===== config.mk =====
export PLATFORM = ihp-sg13g2
export DESIGN_NAME = mem_master_flat
export DESIGN_NICKNAME = d
export VERILOG_FILES = /design/src/rtl/mem_pkg.sv /design/src/rtl/mem_if.sv /design/src/rtl/mem_lane.sv /design/src/rtl/mem_master.sv /design/src/flat_wrapper.sv
export SDC_FILE = /design/constraint.sdc
export NUM_CORES = 1
export LEC_CHECK = 0
export BUFFER_PORTS_ARGS = -buffer_cell sg13g2_buf_2
export CAP_MARGIN = 15
export CORE_MARGIN = 20
export CORE_UTILIZATION = 54
export CTS_CLUSTER_SIZE = 6
export DETAILED_ROUTE_END_ITERATION = 10
export PLACE_DENSITY = 0.82
export SETUP_SLACK_MARGIN = 0.2
export SYNTH_ARGS = -nofsm -noshare
export SYNTH_HDL_FRONTEND = slang
export SYNTH_SLANG_ARGS = --single-unit

===== constraint.sdc =====
create_clock -name CLK -period 1.45 [get_ports CLK]
set_input_delay 0.29 -clock CLK [delete_from_list [all_inputs] [get_ports CLK]]
set_output_delay 0.29 -clock CLK [all_outputs]
set_load 0.05 [all_outputs]

===== src/rtl/mem_pkg.sv =====
// Shared definitions for the memory bus initiator: state codes, access sizes,
// the latched request record and the alignment rule.
package mem_pkg;

    localparam logic [1:0] SZ_BYTE = 2'd0;
    localparam logic [1:0] SZ_HALF = 2'd1;
    localparam logic [1:0] SZ_WORD = 2'd2;

    localparam logic [2:0] ST_IDLE    = 3'd0;
    localparam logic [2:0] ST_RD      = 3'd1;
    localparam logic [2:0] ST_WSETUP  = 3'd2;
    localparam logic [2:0] ST_WSTROBE = 3'd3;
    localparam logic [2:0] ST_WHOLD   = 3'd4;
    localparam logic [2:0] ST_RESP    = 3'd5;

    typedef struct packed {
        logic        write;
        logic [1:0]  size;
        logic        sign_ext;
        logic [1:0]  addr_lo;
        logic [31:0] wdata;
    } req_t;

    // Size encoding 3 is reserved, so it always faults.
    function automatic logic align_fault(input logic [1:0] size, input logic [1:0] addr_lo);
        logic f;
        case (size)
            SZ_BYTE: f = 1'b0;
            SZ_HALF: f = addr_lo[0];
            SZ_WORD: f = |addr_lo;
            default: f = 1'b1;
        endcase
        return f;
    endfunction

endpackage


===== src/rtl/mem_if.sv =====
// Strobed memory bus between the initiator and the MMU.
interface mem_if;
    logic [31:0] ADDR;
    logic        N_OE;
    logic        N_WE;
    logic [31:0] BUS_OUT;
    logic [31:0] BUS_IN;

    modport master (output ADDR, output N_OE, output N_WE, output BUS_OUT, input BUS_IN);
    modport slave  (input ADDR, input N_OE, input N_WE, input BUS_OUT, output BUS_IN);
endinterface


===== src/rtl/mem_lane.sv =====
// Byte/halfword lane steering: extracts and extends a load value from a word,
// and merges store data into the addressed lane of a word.
module mem_lane
    import mem_pkg::*;
(
    input  logic [31:0] word,
    input  logic [1:0]  addr_lo,
    input  logic [1:0]  size,
    input  logic        sign_ext,
    input  logic [31:0] wdata,
    output logic [31:0] load_val,
    output logic [31:0] store_word
);

    logic [7:0]  byte_v;
    logic [15:0] half_v;

    always_comb begin
        // NOTE: every output gets a default before the case so no path leaves it
        // unassigned; a missing default here would infer a latch.
        byte_v     = word[{addr_lo, 3'b000} +: 8];
        half_v     = word[{addr_lo[1], 4'b0000} +: 16];
        load_val   = word;
        store_word = word;
        case (size)
            SZ_BYTE: begin
                load_val = sign_ext ? {{24{byte_v[7]}}, byte_v} : {24'd0, byte_v};
                store_word[{addr_lo, 3'b000} +: 8] = wdata[7:0];
            end
            SZ_HALF: begin
                load_val = sign_ext ? {{16{half_v[15]}}, half_v} : {16'd0, half_v};
                store_word[{addr_lo[1], 4'b0000} +: 16] = wdata[15:0];
            end
            SZ_WORD: store_word = wdata;
            default: ;
        endcase
    end

endmodule


===== src/rtl/mem_master.sv =====
// Single-outstanding bus initiator: sequences N_OE/N_WE with setup/strobe/hold,
// does read-modify-write for sub-word stores and reports misaligned requests.
module mem_master
    import mem_pkg::*;
#(
    parameter int READ_WAIT  = 1,
    parameter int WRITE_WAIT = 1
) (
    input  logic        CLK,
    input  logic        N_RST,
    input  logic        REQ,
    input  logic        WRITE,
    input  logic [1:0]  SIZE,
    input  logic        SIGNED,
    input  logic [31:0] REQ_ADDR,
    input  logic [31:0] WDATA,
    output logic        BUSY,
    output logic        DONE,
    output logic        FAULT,
    output logic [31:0] RDATA,
    mem_if.master       bus
);

    localparam int MAX_WAIT = (READ_WAIT > WRITE_WAIT) ? READ_WAIT : WRITE_WAIT;
    localparam int CNT_W    = $clog2(MAX_WAIT) + 1;
    localparam logic [CNT_W-1:0] RD_LOAD = CNT_W'(READ_WAIT - 1);
    localparam logic [CNT_W-1:0] WR_LOAD = CNT_W'(WRITE_WAIT - 1);

    logic [2:0]       state;
    logic [CNT_W-1:0] cnt;
    req_t             req_q;
    logic [31:0]      addr_q;
    logic [31:0]      bus_out_q;
    logic [31:0]      rdata_q;
    logic             n_oe_q;
    logic             n_we_q;
    logic             done_q;
    logic             fault_q;
    logic [31:0]      load_val;
    logic [31:0]      store_word;

    mem_lane u_lane (
        .word       (bus.BUS_IN),
        .addr_lo    (req_q.addr_lo),
        .size       (req_q.size),
        .sign_ext   (req_q.sign_ext),
        .wdata      (req_q.wdata),
        .load_val   (load_val),
        .store_word (store_word)
    );

    // NOTE: all state uses non-blocking assignments so every flop samples the
    // pre-edge values regardless of statement order.
    always_ff @(posedge CLK or negedge N_RST) begin
        if (!N_RST) begin
            state     <= ST_IDLE;
            cnt       <= '0;
            req_q     <= '0;
            addr_q    <= '0;
            bus_out_q <= '0;
            rdata_q   <= '0;
            n_oe_q    <= 1'b1;
            n_we_q    <= 1'b1;
            done_q    <= 1'b0;
            fault_q   <= 1'b0;
        end else begin
            done_q  <= 1'b0;
            fault_q <= 1'b0;
            case (state)
                ST_IDLE: begin
                    if (REQ) begin
                        req_q <= '{write: WRITE, size: SIZE, sign_ext: SIGNED,
                                   addr_lo: REQ_ADDR[1:0], wdata: WDATA};
                        if (align_fault(SIZE, REQ_ADDR[1:0])) begin
                            done_q  <= 1'b1;
                            fault_q <= 1'b1;
                            state   <= ST_RESP;
                        end else begin
                            addr_q <= {REQ_ADDR[31:2], 2'b00};
                            if (WRITE && SIZE == SZ_WORD) begin
                                bus_out_q <= WDATA;
                                state     <= ST_WSETUP;
                            end else begin
                                // Loads and sub-word stores both start by reading the word.
                                n_oe_q <= 1'b0;
                                cnt    <= RD_LOAD;
                                state  <= ST_RD;
                            end
                        end
                    end
                end
                ST_RD: begin
                    if (cnt == '0) begin
                        n_oe_q <= 1'b1;
                        if (req_q.write) begin
                            bus_out_q <= store_word;
                            state     <= ST_WSETUP;
                        end else begin
                            rdata_q <= load_val;
                            done_q  <= 1'b1;
                            state   <= ST_RESP;
                        end
                    end else begin
                        cnt <= cnt - CNT_W'(1);
                    end
                end
                ST_WSETUP: begin
                    n_we_q <= 1'b0;
                    cnt    <= WR_LOAD;
                    state  <= ST_WSTROBE;
                end
                ST_WSTROBE: begin
                    if (cnt == '0) begin
                        n_we_q <= 1'b1;
                        done_q <= 1'b1;
                        state  <= ST_WHOLD;
                    end else begin
                        cnt <= cnt - CNT_W'(1);
                    end
                end
                ST_WHOLD, ST_RESP: state <= ST_IDLE;
                default: begin
                    n_oe_q <= 1'b1;
                    n_we_q <= 1'b1;
                    state  <= ST_IDLE;
                end
            endcase
        end
    end

    assign BUSY        = (state != ST_IDLE);
    assign DONE        = done_q;
    assign FAULT       = fault_q;
    assign RDATA       = rdata_q;
    assign bus.ADDR    = addr_q;
    assign bus.N_OE    = n_oe_q;
    assign bus.N_WE    = n_we_q;
    assign bus.BUS_OUT = bus_out_q;

endmodule


===== src/flat_wrapper.sv =====
// flat-port wrapper written by rule: the top's interface ports become plain ports
module mem_master_flat import mem_pkg::*;
#(
    parameter int READ_WAIT  = 1,
    parameter int WRITE_WAIT = 1
)
  (CLK, N_RST, REQ, WRITE, SIZE, SIGNED, REQ_ADDR, WDATA, BUSY, DONE, FAULT, RDATA, bus_ADDR, bus_N_OE, bus_N_WE, bus_BUS_OUT, bus_BUS_IN);
  mem_if bus_i ();
  input  logic CLK;
  input  logic N_RST;
  input  logic REQ;
  input  logic WRITE;
  input  logic [1:0] SIZE;
  input  logic SIGNED;
  input  logic [31:0] REQ_ADDR;
  input  logic [31:0] WDATA;
  output logic BUSY;
  output logic DONE;
  output logic FAULT;
  output logic [31:0] RDATA;
  output wire logic [$bits(bus_i.ADDR)-1:0] bus_ADDR;
  output wire logic [$bits(bus_i.N_OE)-1:0] bus_N_OE;
  output wire logic [$bits(bus_i.N_WE)-1:0] bus_N_WE;
  output wire logic [$bits(bus_i.BUS_OUT)-1:0] bus_BUS_OUT;
  input wire logic [$bits(bus_i.BUS_IN)-1:0] bus_BUS_IN;
  assign bus_ADDR = bus_i.ADDR;
  assign bus_N_OE = bus_i.N_OE;
  assign bus_N_WE = bus_i.N_WE;
  assign bus_BUS_OUT = bus_i.BUS_OUT;
  assign bus_i.BUS_IN = bus_BUS_IN;
  mem_master #(.READ_WAIT(READ_WAIT), .WRITE_WAIT(WRITE_WAIT)) u_core (.CLK(CLK), .N_RST(N_RST), .REQ(REQ), .WRITE(WRITE), .SIZE(SIZE), .SIGNED(SIGNED), .REQ_ADDR(REQ_ADDR), .WDATA(WDATA), .BUSY(BUSY), .DONE(DONE), .FAULT(FAULT), .RDATA(RDATA), .bus(bus_i));
endmodule

===== ihp-sg13g2_excerpts/config.mk =====
# From ihp-sg13g2/config.mk (excerpt)
# A value set with ?= is a default, which the design's own settings replace.
export DONT_USE_CELLS += \
sg13g2_lgcp_1 \
sg13g2_sighold \
sg13g2_slgcp_1 \
sg13g2_dfrbp_2
export CORE_MARGIN ?= 17.5
export PLACE_DENSITY ?= 0.65
export MIN_ROUTING_LAYER    ?= Metal2
export MAX_ROUTING_LAYER    ?= Metal5

===== ihp-sg13g2_excerpts/tech.lef =====
# From ihp-sg13g2/lef/sg13g2_tech.lef (excerpt)
LAYER Metal1
  TYPE ROUTING ;
  DIRECTION HORIZONTAL ;
  PITCH 0.42 ;
  WIDTH 0.16 ;
END Metal1
LAYER Metal2
  TYPE ROUTING ;
  DIRECTION VERTICAL ;
  PITCH 0.48 ;
  WIDTH 0.20 ;
END Metal2
LAYER Metal3
  TYPE ROUTING ;
  DIRECTION HORIZONTAL ;
  PITCH 0.42 ;
  WIDTH 0.20 ;
END Metal3
LAYER Metal4
  TYPE ROUTING ;
  DIRECTION VERTICAL ;
  PITCH 0.48 ;
  WIDTH 0.20 ;
END Metal4
LAYER Metal5
  TYPE ROUTING ;
  DIRECTION HORIZONTAL ;
  PITCH 0.42 ;
  WIDTH 0.20 ;
END Metal5
# From ihp-sg13g2/lef/sg13g2_stdcell.lef (excerpt)
SITE CoreSite
  CLASS CORE ;
  SIZE 0.48 BY 3.78 ;
END CoreSite

===== ihp-sg13g2_excerpts/setRC.tcl =====
# From ihp-sg13g2/setRC.tcl (excerpt)
# kohm/um and pF/um, for estimates until the routed wires are extracted.
set_layer_rc -layer Metal2 -resistance 2.53519E-03 -capacitance 1.69121E-04
set_layer_rc -layer Metal3 -resistance 1.54329E-03 -capacitance 1.82832E-04
set_layer_rc -layer Metal4 -resistance 6.31424E-04 -capacitance 1.66454E-04
set_layer_rc -layer Metal5 -resistance 6.84051E-04 -capacitance 8.57431E-05
set_wire_rc -signal -resistance 2.07259E-03 -capacitance 1.73072E-04
set_wire_rc -clock -resistance 2.48603E-03 -capacitance 1.44812E-04

===== ihp-sg13g2_excerpts/cells.lib =====
/* An excerpt, not the whole library; the values are those that the flow read. Cells: for some kinds
   of gate, the type with the most total area after synthesis of the first run. It also covers part
   of the worst setup path after layout of the first run. Some of that path's arcs have their delay
   table, with only the index points near the path's slews and loads. Where several tables fit an
   arc's edges, the slowest sets its delay; tables that set no delay on this path are left out.
   Everything else is left out. */
/* ihp-sg13g2/lib/sg13g2_stdcell_typ_1p20V_25C.lib */
library (sg13g2_stdcell_typ_1p20V_25C) {
  delay_model : table_lookup;
  capacitive_load_unit (1,pf);
  leakage_power_unit : "1pW";
  time_unit : "1ns";
  voltage_unit : "1V";
  input_threshold_pct_fall : 50;
  input_threshold_pct_rise : 50;
  nom_temperature : 25;
  nom_voltage : 1.2;
  output_threshold_pct_fall : 50;
  output_threshold_pct_rise : 50;
  slew_lower_threshold_pct_fall : 20;
  slew_lower_threshold_pct_rise : 20;
  slew_upper_threshold_pct_fall : 80;
  slew_upper_threshold_pct_rise : 80;
  operating_conditions (sg13g2_stdcell_typ_1p20V_25C) {
    process : 1;
    temperature : 25;
    voltage : 1.2;
  }
  lu_table_template (TIMING_DELAY_7x7ds1) {
    variable_1 : input_net_transition;
    variable_2 : total_output_net_capacitance;
  }
  cell (sg13g2_a21oi_1) {
    area : 9.072;
    pin (Y) {
      direction : "output";
      function : "!((A1*A2)+B1)";
      timing () {
        related_pin : "A2";
        timing_sense : negative_unate;
        timing_type : combinational;
        cell_fall (TIMING_DELAY_7x7ds1) {
          index_1 ("0.0186, 0.0966");
          index_2 ("0.001, 0.0234");
          values ( \
            "0.0437264, 0.138243", \
            "0.0725252, 0.175583" \
          );
        }
      }
    }
    pin (A1) {
      direction : "input";
      capacitance : 0.00301392;
    }
    pin (A2) {
      direction : "input";
      capacitance : 0.00304949;
    }
    pin (B1) {
      direction : "input";
      capacitance : 0.00287829;
    }
  }
  cell (sg13g2_a221oi_1) {
    area : 14.5152;
    pin (Y) {
      direction : "output";
      function : "!((A1*A2)+(B1*B2)+C1)";
      timing () {
        related_pin : "C1";
        timing_sense : negative_unate;
        timing_type : combinational;
        when : "(!A1 * !A2 * B1 * !B2)";
        cell_rise (TIMING_DELAY_7x7ds1) {
          index_1 ("0.0186, 0.0966");
          index_2 ("0.001, 0.0234");
          values ( \
            "0.0608354, 0.227885", \
            "0.0892334, 0.26018" \
          );
        }
      }
    }
    pin (A1) {
      direction : "input";
      capacitance : 0.00296655;
    }
    pin (A2) {
      direction : "input";
      capacitance : 0.00300247;
    }
    pin (B1) {
      direction : "input";
      capacitance : 0.00292453;
    }
    pin (B2) {
      direction : "input";
      capacitance : 0.00302059;
    }
    pin (C1) {
      direction : "input";
      capacitance : 0.0028559;
    }
  }
  cell (sg13g2_a22oi_1) {
    area : 10.8486;
    cell_leakage_power : 138.865;
    pin (Y) {
      direction : "output";
      function : "!((A1*A2)+(B1*B2))";
    }
    pin (A1) {
      direction : "input";
      capacitance : 0.00310361;
    }
    pin (A2) {
      direction : "input";
      capacitance : 0.00309569;
    }
    pin (B1) {
      direction : "input";
      capacitance : 0.00303787;
    }
    pin (B2) {
      direction : "input";
      capacitance : 0.00301539;
    }
  }
  cell (sg13g2_buf_2) {
    area : 9.072;
    pin (X) {
      direction : "output";
      function : "A";
      timing () {
        related_pin : "A";
        timing_sense : positive_unate;
        timing_type : combinational;
        cell_rise (TIMING_DELAY_7x7ds1) {
          index_1 ("0.0186, 0.0966, 0.174");
          index_2 ("0.001, 0.0468, 0.078");
          values ( \
            "0.0560683, 0.126202, 0.169967", \
            "0.0935084, 0.164723, 0.20844", \
            "0.117733, 0.190429, 0.234213" \
          );
        }
      }
    }
    pin (A) {
      direction : "input";
      capacitance : 0.00261926;
    }
  }
  cell (sg13g2_dfrbpq_1) {
    area : 48.9888;
    cell_leakage_power : 510.516;
    pin (Q) {
      direction : "output";
      function : "IQ";
    }
    pin (CLK) {
      direction : "input";
      capacitance : 0.00276968;
    }
    pin (D) {
      direction : "input";
      capacitance : 0.00141962;
    }
    pin (RESET_B) {
      direction : "input";
      capacitance : 0.00508666;
    }
    ff (IQ,IQN) {
      clear : "RESET_B'";
      clocked_on : "CLK";
      next_state : "D";
    }
  }
  cell (sg13g2_dfrbpq_2) {
    area : 50.8032;
    pin (Q) {
      direction : "output";
      function : "IQ";
      timing () {
        related_pin : "CLK";
        timing_sense : non_unate;
        timing_type : rising_edge;
        cell_rise (TIMING_DELAY_7x7ds1) {
          index_1 ("0.0186, 0.0966");
          index_2 ("0.001, 0.0468, 0.078");
          values ( \
            "0.167479, 0.239245, 0.282804", \
            "0.205028, 0.276785, 0.320311" \
          );
        }
      }
    }
    pin (CLK) {
      direction : "input";
      capacitance : 0.00277906;
    }
    pin (D) {
      direction : "input";
      capacitance : 0.00142328;
    }
    pin (RESET_B) {
      direction : "input";
      capacitance : 0.00513072;
    }
    ff (IQ,IQN) {
      clear : "RESET_B'";
      clocked_on : "CLK";
      next_state : "D";
    }
  }
  cell (sg13g2_mux2_1) {
    area : 18.144;
    cell_leakage_power : 246.339;
    pin (X) {
      direction : "output";
      function : "(!S*A0)+(S*A1)";
    }
    pin (A0) {
      direction : "input";
      capacitance : 0.00278055;
    }
    pin (A1) {
      direction : "input";
      capacitance : 0.00288461;
    }
    pin (S) {
      direction : "input";
      capacitance : 0.00505031;
    }
  }
  cell (sg13g2_nand2_1) {
    area : 7.2576;
    cell_leakage_power : 81.2456;
    pin (Y) {
      direction : "output";
      function : "!(A*B)";
    }
    pin (A) {
      direction : "input";
      capacitance : 0.00288593;
    }
    pin (B) {
      direction : "input";
      capacitance : 0.00297812;
    }
  }
  cell (sg13g2_nand3b_1) {
    area : 12.7008;
    pin (Y) {
      direction : "output";
      function : "!(!A_N*B*C)";
      timing () {
        related_pin : "A_N";
        timing_sense : positive_unate;
        timing_type : combinational;
        cell_rise (TIMING_DELAY_7x7ds1) {
          index_1 ("0.0186, 0.0966");
          index_2 ("0.001, 0.0234");
          values ( \
            "0.0549079, 0.1195", \
            "0.088347, 0.153572" \
          );
        }
      }
    }
    pin (A_N) {
      direction : "input";
      capacitance : 0.00222256;
    }
    pin (B) {
      direction : "input";
      capacitance : 0.00297309;
    }
    pin (C) {
      direction : "input";
      capacitance : 0.00298984;
    }
  }
  cell (sg13g2_o21ai_1) {
    area : 9.072;
    cell_leakage_power : 126.64;
    pin (Y) {
      direction : "output";
      function : "!((A1+A2)*B1)";
      timing () {
        related_pin : "A2";
        timing_sense : negative_unate;
        timing_type : combinational;
        cell_fall (TIMING_DELAY_7x7ds1) {
          index_1 ("0.174, 0.3294");
          index_2 ("0.001, 0.0234");
          values ( \
            "0.0752713, 0.197652", \
            "0.0903018, 0.244209" \
          );
        }
      }
    }
    pin (A1) {
      direction : "input";
      capacitance : 0.00337155;
    }
    pin (A2) {
      direction : "input";
      capacitance : 0.0033406;
    }
    pin (B1) {
      direction : "input";
      capacitance : 0.00320963;
    }
  }
}

; ---- Word-level counts from Yosys, hierarchy flattened
; Index checks and enable logic that the tools add are counted.
[totals]
in_bits = 103
register_bits = 140
word_cells = 100
output_inout_bits = 101
[classes]
mux = 37
n_reduce_logical = 19
shift = 6
bitwise = 5
n_eq_ne = 16
addsub = 3
[ops]
columns = operator, count
row1 = $mux W32, 7
row2 = $pmux W32 S2, 2
row3 = $pmux W32 S3, 1
row4 = $bwmux W32, 2
row5 = $shift A16 B7 Y32 const A, 1
row6 = $shift A8 B7 Y32 const A, 1
row7 = $shiftx A16 B7 Y32, 1
row8 = $shiftx A32 B6 Y16, 1
row9 = $shiftx A32 B6 Y8, 1
row10 = $shiftx A8 B7 Y32, 1
row11 = $mux W3, 5
row12 = $pmux W1 S3, 5
row13 = $neg A5 Y7, 2
row14 = $mux W1, 13
row15 = $pmux W3 S4, 1
row16 = $ne A2 B2 Y1 const B, 5
row17 = $reduce_and A3 Y1, 3
row18 = $reduce_or A4 Y1, 2
row19 = $eq A3 B2 Y1 const B, 2
row20 = $eq A3 B3 Y1 const B, 2
row21 = $reduce_and A6 Y1, 1
row22 = $reduce_bool A3 Y1, 2
row23 = $not A1 Y1, 5
row24 = $reduce_and A5 Y1, 1
row25 = other kinds (13), 19

; ---- Longest topological paths before layout
; Gate-level depths: netlist of the first run.
[depth]
depth_word = 7
depth_mapped = 8

; ---- Modules after synthesis
; A second synthesis of the first run with hierarchy kept.
[unflattened]
cells_unflattened = 638
area_unflattened_um2 = 13675.1
[modules_own_cells]
columns = mod, n_inst, cells_per_inst, seq_area_each_um2, area_each_um2
row1 = mem_master, 1, 367, 6809.4, 10737.6
row2 = mem_lane, 1, 271, 0.0, 2937.5

; ---- Least setup slack after synthesis of the first run
; No wires, ideal clock.
[synth_timing]
kind = input to register
startpoint = input port SIZE[0]
endpoint = register u_core.bus_out_q[10] (netlist: u_core.bus.BUS_OUT[10])
arrival_ns = 1.037
required_ns = 1.329
path_slack_ns = 0.292
cell_stages = 7
path_cell_list = nor3_2 or2_1 buf_4 a21o_1 nand2_2 buf_8 mux2_1
[synth_via]
elab_chain_len = 6
word_cells_on_any_way = 10
cone_classes = 4 x eq/ne / 3 x mux / 3 x reduce/logical
[synth_rtl]
columns = element, line
row1 = "start, declared", flat_wrapper.sv:13  ; input logic [1:0] SIZE;
row2 = $eq A2 B2 Y1 (tied with other cells), "mem_pkg.sv:27, mem_master.sv:80"
row3 = $pmux W1 S3, mem_pkg.sv:27  ; case (size)
row4 = $mux W1, mem_master.sv:71  ; if (REQ) begin
row5 = $mux W1, mem_master.sv:69  ; case (state)
row6 = $ne A2 B2 Y1 (no source line), n/a
row7 = $reduce_and A6 Y1 (no source line) *, n/a
row8 = "end signal, assigned", mem_master.sv:96  ; bus_out_q <= store_word;
row9 = "end, declared", mem_master.sv:33  ; logic [31:0] bus_out_q;
; Mark *: on every way between the ends. The rest lies on a longest branch, timed or not. The select of a mux whose other input is x is not followed.
; A chain may end at the register's enable or synchronous reset.

; ---- Final worst setup path of the first run
[layout_timing]
startpoint = register u_core.req_q[36] in the netlist's numbering
endpoint = register u_core.rdata_q[0] (netlist: u_core.RDATA[0])
[layout_via]
elab_chain_len = 2
word_cells_on_any_way = 3
cone_classes = 1 x eq/ne / 1 x mux / 1 x reduce/logical
[layout_rtl]
columns = element, line
row1 = "start, declared", mem_master.sv:31  ; req_t req_q;
row2 = "start signal, assigned", mem_master.sv:72  ; req_q <= '{write: WRITE, size: SIZE, sign_ext: SIGNED,
row3 = $eq A2 B1 Y1 / $logic_not A2 Y1 (equally long branches), mem_lane.sv:25  ; case (size)
row4 = $pmux W32 S2 *, mem_lane.sv:25
row5 = "end signal, assigned", mem_master.sv:99  ; rdata_q <= load_val;
row6 = "end, declared", mem_master.sv:34  ; logic [31:0] rdata_q;
; Mark *: on every way between the ends. The rest lies on a longest branch, timed or not.

; ---- The excerpt's cells in the synthesized netlist of the first run
[synth_cell_usage]
columns = cell, count, total_area_um2
row1 = dfrbpq_1, 139, 6809.4
row2 = mux2_1, 111, 2014.0
row3 = a22oi_1, 59, 640.1
row4 = nand2_1, 76, 551.6
row5 = o21ai_1, 39, 353.8
row6 = a221oi_1, 23, 333.8
row7 = a21oi_1, 21, 190.5
row8 = buf_2, 19, 172.4
row9 = nand3b_1, 9, 114.3
row10 = types not in the excerpt (25), 181, 1741.8
row11 = all cells, 677, 12921.7

; ---- Worst setup path after layout of the first run, arc by arc
; Extracted parasitics: loads include the wires, and delays are computed at the effective capacitance, not at the whole load.
[layout_path_start]
kind = register to register
launch_clock_arrival_ns = 0.3640
[layout_path_arcs]
columns = cell, arc, edges, wire_delay_in_ns, input_transition_ns, output_load_pF, arc_delay_ns
row1 = dfrbpq_2, CLK to Q, rise to rise, 0.0000, 0.0236, 0.0398, 0.2299
row2 = buf_2, A to X, rise to rise, 0.0011, 0.0908, 0.0358, 0.1445
row3 = buf_2, A to X, rise to rise, 0.0002, 0.0828, 0.0430, 0.1515
row4 = buf_2, A to X, rise to rise, 0.0008, 0.0968, 0.0278, 0.1350
row5 = nand3b_1, A_N to Y, rise to rise, 0.0002, 0.0674, 0.0075, 0.0945
row6 = a21oi_1, A2 to Y, rise to fall, 0.0001, 0.0654, 0.0073, 0.0892
row7 = a221oi_1, C1 to Y, fall to rise, 0.0001, 0.0652, 0.0133, 0.1710
row8 = o21ai_1, A2 to Y, rise to fall, 0.0003, 0.2253, 0.0021, 0.0870
[layout_capture]
arrival_ns = 1.4693
required_ns = 1.6920
path_slack_ns = 0.2227

==> results of run 1 <==
## worst max-delay path by stage
stage,start,to,slack [ps]
3_5_place_dp,SIZE[0],u_core.bus.BUS_OUT[10],80
4_1_cts,u_core.state[2],u_core.bus.BUS_OUT[5],200
5_1_grt,u_core.state[0],u_core.bus.ADDR[24],160
6_report,u_core.req_q[36],u_core.RDATA[0],220
2_1_floorplan,SIZE[0],u_core.bus.BUS_OUT[10],290
3_3_place_gp,SIZE[0],u_core.bus.BUS_OUT[22],110
## registers in the layout (all words and copies together) (netlist names)
signal,cells
u_core.bus.N_OE,1
u_core.bus.ADDR,30
u_core.req_q,38
u_core.FAULT,1
u_core.bus.N_WE,1
u_core.state,3
u_core.DONE,1
u_core.bus.BUS_OUT,32
u_core.RDATA,32
## synth_stat cells, drive strengths merged
library cell	count	area, µm²
nand3b	9	114
nand2b	8	78.0
or3	1	12.7
nand4	1	10.9
mux4	1	38.1
nor2b	6	58.1
dfrbpq	139	6810
and4	1	14.5
buf	60	670
a21o	10	127
nand2	78	573
o21ai	39	354
a221oi	23	334
inv	45	247
nor2	5	39.9
and2	4	36.3
mux2	113	2050
nor3	2	32.7
tielo	1	7.26
or2	3	29.0
nand3	45	408
a22oi	59	640
a21oi	24	234
## placed cells by master, fill, tap and decap left out, types with 10 or more instances in the layout
cell type | synthesis | layout
buf_2 | 19 | 222
dfrbpq_1 | 139 | 135
mux2_1 | 111 | 111
buf_1 | 21 | 84
nand2_1 | 76 | 75
a22oi_1 | 59 | 59
inv_1 | 44 | 55
nand3_1 | 45 | 45
o21ai_1 | 39 | 39
buf_8 | 6 | 38
a221oi_1 | 23 | 23
a21oi_1 | 21 | 21
buf_16 | 0 | 16
a21o_1 | 10 | 10
## per-layer routing
| layer | global-route usage [%] | up-vias | share of wire (%) |
|---|---|---|---|
| Metal5 | 0 | - | 0.037 |
| Metal2 | 27.7 | 2971 | 51 |
| Metal4 | 0.198 | 2 | 5.0 |
| Metal3 | 17.8 | 308 | 44 |
| Metal1 | - | 3161 | - |
## logic make-up after synthesis
kind of cell	Yosys count
muxes	114
AOI/OAI and AO/OA	155
buffers and inverters	105
other	1
and+or+nand+nor	163
DFF	139
## per-stage QoR
step / setup slack (ps) / instance area [µm²] / hold slack (ps)
floorplan: 292 / 12900 / 262
global placement: 108 / 15000 / 271
detailed placement: 81.3 / 15000 / 275
CTS: 202 / 16600 / 90.1
global route: 160 / 16700 / 85.9
finish: 223 / 16700 / 110
## report_power, final
group          total [mW]  internal (mW)  switching [mW]
combinational        8.17           3.17            5.00
clock                4.67           3.29            1.39
sequential           8.61           7.79           0.822
total                21.5           14.2            7.21
## layout make-up
cell class	count	area, µm²
timing repair buffer	319	2860
inverter	45	247
sequential	139	6820
tie	2	14.5
clock inverter	11	59.9
clock buffer	49	1500
fill	995	6600
multi-input combinational	432	5200
## timing repair
action | in CTS | in global routing
pin swaps | 3 | 7
hold buffers | 0 | 0
setup buffers | 3 | 3
resized for setup | 4 | 17
setup endpoints to repair | 12 | 67
==> impl_metrics.tcl, run 1 <==
set metrics [dict create \
    finalCriticalPeriod_ps 1230 \
    htreeDepth 5 \
    fp.dieArea_mm2 0.0379 \
    yosys_warnings 1 \
    slowest_delay_ps 230 \
    final_util_pct 71.7 \
    synthMuxAreaShare_pct 16.2 \
    path_cells "buf_2 > buf_2 > buf_2 > nand3b_1 > a21oi_1 > a221oi_1 > o21ai_1" \
    wirelength_um 32800 \
    fp.dieW_um 195 \
    cts_buffers 49 \
    wl_metal2_um 16700 \
    well_tap_count 0 \
    gp_congestion 0.589 \
    path_clk_slew_ps 30 \
    setup_viol 0 \
    metal4_length_um 1640 \
    power.density_mw_per_mm2 1280 \
    status "finished, violations left" \
    start_util_pct 55.5 \
    required_ps 1690 \
    reg2reg_slack_ps 220 \
    rsz0062_at_grt "true" \
    grt_pass1_wl_um 47900 \
    critical-path-slowest-cell "dfrbpq_2" \
    drv_fanout 1 \
    final_nets 1091 \
    antenna_cells 0 \
    via_count 6442 \
    cts_max_path_buffers 3 \
    skew_ps 7.82 \
    cap_viol_max_count 0 \
    route.detailed.drc 0 \
    gr-total-overflow 0 \
    critPathBufInv 3 \
    min_from "REQ_ADDR[7]" \
    cp.depth 7 \
    tightest_slew_ps 233 \
    port_buffers 201 \
    synth_cell_types 34 \
    start_kind "register" \
    finalHoldViolCount 0 \
    rows 40 \
    power_leakage_nw 562 \
    cp_top_family "buffers and inverters" \
    placed_cells 931 \
    min_to "u_core.bus.ADDR[7]" \
    power_mw 21.5 \
    antenna_left 0 \
    slew-limit-headroom_pct 90.7 \
    grt_pass1_vias 6519 \
    synth-seq-cells 139 \
    violations "max-fanout violations" \
    synth_compound_area_share_pct 13.1 \
    die_h_um 195 \
    design.core.area_mm2 0.0233 \
    clock.fmax_mhz 815 \
    irDropWorstVdd_v 0.0276 \
    final_layout_size_suffix_gt1_share_pct 30.6 \
    maxSlewViolCount 0 \
    area_delta_synth_final_pct 29.2 \
    antenna_found_initial 0 \
    path_common_cell "buf_2" \
    numClockSinks 139 \
    grt_use_total_pct 11.1 \
    first_iter_violations 448 \
    r2r-start "u_core.req_q[36]" \
    dpl.hpwl_um 25500 \
    synth_simple_gate_area_share_pct 10.9 \
    first_pass_iters 5 \
    final_cells 997 \
    seq_area_frac_synth_pct 52.7 \
    yosys.area_share.xor_xnor_pct 0 \
    hp-class "in2reg" \
    synth_area_per_cell_um2 19.1 \
    synth_comb_area_leader "multiplexers" \
    whs_path_depth 2 \
    root_buffer "buf_8" \
    clk_latency_ps 370 \
    path_max_fanout 8 \
    r2r-end "u_core.RDATA[0]" \
    grt_max_degree 17 \
    r2r_cells 7 \
    cts_tree "built" \
    wl_metal3_um 14400 \
    routedWlPerCell_um 32.9 \
    finalCritPeriodShare_pct 84.6 \
    syn-cell-area_mm2 0.0129 \
    vias_per_cell 6.46 \
    crit_path_end_kind "register" \
    fin_tns_setup_ps 0 \
    io-pin-count 204 \
    arrival_ps 1470 \
    syn_inst 677 \
    path_class "reg2reg" \
]
(Power assumes the default switching activity.)
==> run 2, diff against run 1 <==
--- a/config.mk
+++ b/config.mk
@@ -8,10 +8,10 @@
 export BUFFER_PORTS_ARGS = -buffer_cell sg13g2_buf_2
 export CAP_MARGIN = 15
 export CORE_MARGIN = 20
-export CORE_UTILIZATION = 54
+export CORE_UTILIZATION = 49
 export CTS_CLUSTER_SIZE = 6
 export DETAILED_ROUTE_END_ITERATION = 10
-export PLACE_DENSITY = 0.82
+export PLACE_DENSITY = 0.79
 export SETUP_SLACK_MARGIN = 0.2
 export SYNTH_ARGS = -nofsm -noshare
 export SYNTH_HDL_FRONTEND = slang
==> constraint.sdc (replaced) <==
create_clock -name CLK -period 1.1 [get_ports CLK]
set_input_delay 0.22 -clock CLK [delete_from_list [all_inputs] [get_ports CLK]]
set_output_delay 0.22 -clock CLK [all_outputs]
set_load 0.05 [all_outputs]
==> run 2 against run 1 <==
  * The flow finishes with violations (max-fanout violations, negative setup slack)
  * Cell area rose by 26%
  * Largest power group is now combinational cells
  * Cell count rose by 16%
  * Routed wire length rose by 44%
  * Sequential power rose by 41%
  * Die area rose by 8.1%
  * Critical path type unchanged
==> impl_metrics.tcl, run 2 (same netlist as run 1, synthesis figures left out) <==
set metrics [dict create \
    status "finished, violations left" \
    violations "max-fanout violations, negative setup slack" \
    path_class "reg2reg" \
    finalHoldViolCount 0 \
    grt_pass1_vias 7319 \
    finalCriticalPeriod_ps 1260 \
    layout_common_cells "buf_8, buf_1, buf_2" \
    fin_tns_setup_ps -5520 \
    antenna_left 0 \
    holdBufCountCts 0 \
    route.detailed.drc 0 \
    rsz0062_at_grt "true" \
    switching_share_pct 33.2 \
    fp.dieW_um 202 \
    start_util_pct 50.2 \
    drv_fanout 1 \
    port_buffers 201 \
    reg2reg_slack_ps -160 \
    tightest_slew_ps 268 \
    slew-limit-headroom_pct 89.3 \
    io-pin-count 204 \
    power_mw 35.6 \
    finalCritPeriodShare_pct 114 \
    antenna_cells 0 \
    min_from "SIGNED" \
    top_layer "Metal5" \
    vias_per_cell 7.10 \
    skew_ps 10.7 \
    r2r-end "u_core.bus.BUS_OUT[28]" \
    first_pass_iters 5 \
    power.internal_mw 23.7 \
    metal4_length_um 5870 \
    root_buffer "buf_8" \
    maxSlewViolCount 0 \
    min_to "u_core.req_q[34]" \
    cap_viol_max_count 0 \
    dpl.hpwl_um 27500 \
    crit_path_end_kind "register" \
    combPwrFrac_pct 48.0 \
    wl_metal3_um 18500 \
    clock.fmax_mhz 794 \
    wirelength_um 47200 \
    r2r_cells 8 \
    final_common_cell "buf_8" \
    routedWlPerCell_um 40.9 \
    grt_use_total_pct 13.1 \
    grt_pass1_wl_um 60100 \
    grt_max_degree 17 \
    gp_congestion 0.592 \
    final_cells 1154 \
    final_layout_size_suffix_gt1_share_pct 44.4 \
    power.density_mw_per_mm2 1690 \
    path_clk_slew_ps 30 \
    final_nets 1248 \
    area_delta_synth_final_pct 62.9 \
    fp.dieArea_mm2 0.0410 \
    regMostFlops "u_core.req_q" \
    start_kind "register" \
    arrival_ps 1510 \
    cts_max_path_buffers 3 \
    whs_path_depth 2 \
    required_ps 1350 \
    wl_metal2_um 22200 \
    via_count 8193 \
    cts_tree "built" \
    p_sw_mw 11.8 \
    r2r-start "u_core.req_q[35]" \
    gr-total-overflow 0 \
    layout_setup_ws_ps -159 \
    cts_buffers 49 \
    clkPwrFrac_pct 17.9 \
    well_tap_count 0 \
    fill_cells 744 \
    placed_cells 967 \
    p_seq_share_pct 34.1 \
    die_h_um 202 \
    setup_viol 97 \
    rows 42 \
    clk_latency_ps 370 \
    hp-class "in2reg" \
    antenna_found_initial 0 \
    first_iter_violations 933 \
    power_leakage_nw 591 \
    numClockSinks 139 \
    largest_reg_flops 38 \
    htreeDepth 5 \
    final_util_pct 81.7 \
    pre_cts_slack_ps -99.7 \
    design.core.area_mm2 0.0258 \
    irDropWorstVdd_v 0.0258 \
    path_max_fanout 8 \
]
-- run 2: worst max path at each step --
stage / endpoint / cells after the start / from / slack [ps]
finish: u_core.bus.BUS_OUT[28] / 8 / u_core.req_q[35] / -160
global route: u_core.bus.BUS_OUT[28] / 8 / u_core.req_q[35] / -220
CTS: u_core.bus.BUS_OUT[1] / 6 / u_core.req_q[35] / -10
detailed placement: u_core.bus.ADDR[26] / 7 / SIZE[0] / -100
global placement: u_core.bus.BUS_OUT[29] / 7 / SIZE[0] / -70
floorplan: u_core.bus.BUS_OUT[10] / 7 / u_core.state[0] / 7
-- run 2: what timing repair did --
action / 4_1_cts / 5_1_grt
setup buffers: 36 / 91
setup endpoints to repair: 232 / 235
gates resized for setup: 364 / 70
pin swaps: 44 / 47
-- run 2: cell type report --
class	instances	area (µm²)	area share (%)
flip-flops and latches	139	7000	33.2
repair buffers	476	6900	32.8
multi-input cells	432	5320	25.3
clock buffers	49	1500	7.15
inverters	45	254	1.21
clock inverters	11	59.9	0.284
tie cells	2	14.5	0.0690
-- run 2: routing by layer --
layer | GRT usage (%) | vias to the layer above
Metal1 | - | 3476
Metal2 | 33.4 | 3932
Metal3 | 19.6 | 726
Metal4 | 1.12 | 59
Metal5 | 0 | -
-- run 2: per-stage QoR --
stage	area, µm²	hold WS [ps]
6_report	21000	41.8
5_1_grt	21000	23.1
4_1_cts	20000	16.1
3_5_place_dp	15800	277
3_3_place_gp	15800	274
2_1_floorplan	13100	262
-- run 2: power by group through the flow --
stage | clock network [mW] | registers [mW] | logic (mW)
global placement | 0 | 11.2 | 11.1
CTS | 6.21 | 11.9 | 15.0
finish | 6.38 | 12.1 | 17.1
floorplan | 0 | 13.7 | 5.32
global route | 6.60 | 12.2 | 17.7
detailed placement | 0 | 11.3 | 11.3
-- run 2: critical path: stages, from the launching register on --
cell      delay, ps
dfrbpq_2        210
buf_1           110
buf_8           100
buf_8            90
nand2_1          50
o21ai_1          90
a221oi_1        230
a22oi_1         110
mux2_1          150
==> run 3, diff against run 2 <==
--- a/config.mk
+++ b/config.mk
@@ -12,6 +12,7 @@
 export CTS_CLUSTER_SIZE = 6
 export DETAILED_ROUTE_END_ITERATION = 10
 export PLACE_DENSITY = 0.79
+export RECOVER_POWER = 50
 export SETUP_SLACK_MARGIN = 0.2
 export SYNTH_ARGS = -nofsm -noshare
 export SYNTH_HDL_FRONTEND = slang
==> run 3 against run 2 <==
  * Routed wire length down 0.18%
  * Sequential power is essentially flat
  * Utilization decreased by 0.26 points
  * Clock power about the same
  * Die area unchanged
  * Clock skew decreased by 0.72 ps
  * The run still ends with max-fanout violations, negative setup slack unresolved
  * First-iteration DRC count is 1.8% lower
  * Largest power group unchanged
==> impl_metrics.tcl, run 3 (same netlist as run 1, synthesis figures left out) <==
set metrics [dict create \
    rsz0062_at_grt "true" \
    io-pin-count 204 \
    violations "max-fanout violations, negative setup slack" \
    first_pass_iters 5 \
    cp_top_family "compound AO/OA/AOI/OAI gates" \
    fill_cells 754 \
    critical-path-slowest-cell "a221oi_1" \
    routedWlPerCell_um 40.8 \
    final_nets 1248 \
    final_layout_size_suffix_gt1_share_pct 43.3 \
    regMostFlops "u_core.req_q" \
    gr-total-overflow 0 \
    maxSlewViolCount 0 \
    power.density_mw_per_mm2 1690 \
    start_util_pct 50.2 \
    cap_viol_max_count 0 \
    htreeDepth 5 \
    cts_buffers 49 \
    vias_per_cell 7.06 \
    antenna_left 0 \
    setup_viol 101 \
    drv_fanout 1 \
    largest_reg_flops 38 \
    status "finished, violations left" \
    critPathBufInv 3 \
    clk_latency_ps 370 \
    design.core.area_mm2 0.0258 \
    slowest_delay_ps 230 \
    use_metal4_pct 1.12 \
    fp.dieArea_mm2 0.0410 \
    grt_util_metal3_pct 19.6 \
    finalCriticalPeriod_ps 1270 \
    gp_congestion 0.592 \
    cts_max_path_buffers 3 \
    holdWs_ps 41.9 \
    start_kind "register" \
    path_class "reg2reg" \
    port_buffers 201 \
    final_util_pct 81.5 \
    gr-usage-metal2_pct 33.4 \
    clock.fmax_mhz 788 \
    layout_setup_ws_ps -168 \
    die_h_um 202 \
    power_leakage_nw 592 \
    antenna_found_initial 0 \
    grt_max_degree 17 \
    hp-class "in2reg" \
    via_count 8144 \
    area_delta_synth_final_pct 62.3 \
    final_common_cell "buf_1" \
    path_max_fanout 8 \
    final_cells 1154 \
    tightest_slew_ps 266 \
    grt.busiest_layer "Metal2" \
    finalCritPeriodShare_pct 115 \
    rows 42 \
    finalHoldViolCount 0 \
    arrival_ps 1520 \
    antenna_cells 0 \
    fp.dieW_um 202 \
    required_ps 1350 \
    crit_path_end_kind "register" \
    slew-limit-headroom_pct 89.4 \
    grt_pass1_wl_um 60100 \
    numClockSinks 139 \
    first_iter_violations 916 \
    place_area_mm2 0.0158 \
    holdBufCountCts 0 \
    design_area_mm2 0.0210 \
    well_tap_count 0 \
    grt_use_total_pct 13.1 \
    path_cells "buf_1 > buf_8 > buf_8 > nand2_1 > o21ai_1 > a221oi_1 > a22oi_1 > mux2_1" \
    regArea_mm2 0.00700 \
    root_buffer "buf_8" \
    layout_common_cells "buf_1, buf_8, buf_2" \
    cts_tree "built" \
    path_common_cell "buf_8" \
    grt_pass1_vias 7319 \
    placed_cells 967 \
    skew_ps 10.0 \
    irDropWorstVdd_v 0.0258 \
    path_clk_slew_ps 30 \
    multi_input_area_mm2 0.00532 \
    route.detailed.drc 0 \
    wirelength_um 47100 \
    power_mw 35.5 \
    dpl.hpwl_um 27500 \
]
[run 3: cell types whose count changed in the layout (fill, tap and decap cells not counted)]
cell,before,now
buf_4,23,20
buf_8,173,171
buf_1,166,178
buf_2,127,120
[run 3: final timing paths]
kind                                       start                     end  slack [ps]  cells past startpoint
worst min-delay path                      SIGNED        u_core.req_q[34]          40                      2
min in group asynchronous                  N_RST        u_core.RDATA[13]         370                      2
worst max register to register  u_core.req_q[35]  u_core.bus.BUS_OUT[28]        -170                      8
worst max-delay path            u_core.req_q[35]  u_core.bus.BUS_OUT[28]        -170                      8
max in group asynchronous                  N_RST  u_core.bus.BUS_OUT[21]         200                      4
worst min register to register  u_core.req_q[10]        u_core.req_q[10]         300                      2
[run 3: through the flow]
stage / setup TNS [ps] / worst slack [ps]
after floorplan: 0 / 6.86
after global placement: -1810 / -66.0
after detailed placement: -4220 / -99.7
after CTS: -55.6 / -13.6
after global routing: -10090 / -220
final: -6030 / -168
[run 3: what timing repair did]
item                                    CTS  global route
pin swaps                                44            47
gates resized for setup                 364            70
endpoints found under the setup margin  232           235
setup buffers                            36            91
cloned                                    0             0
[run 3: layout make-up]
| cell class | count | share of cell area, % |
|---|---|---|
| sequential | 139 | 33.4 |
| clock inverter | 11 | 0.285 |
| clock buffer | 49 | 7.17 |
| timing repair buffer | 476 | 32.6 |
| multi-input combinational | 432 | 25.3 |
| tie | 2 | 0.0692 |
| inverter | 45 | 1.21 |
[run 3: power breakdown]
group          total, mW  switching (mW)  internal (mW)
logic               17.0            8.24           8.78
clock network       6.38            2.04           4.34
registers           12.1            1.52           10.6
[run 3: routing by layer]
metal	vias to the layer above	share of wire [%]	routed length, µm
Metal5	-	1.4	641
Metal4	54	12	5660
Metal3	734	39	18400
Metal2	3872	48	22400
Metal1	3484	-	-
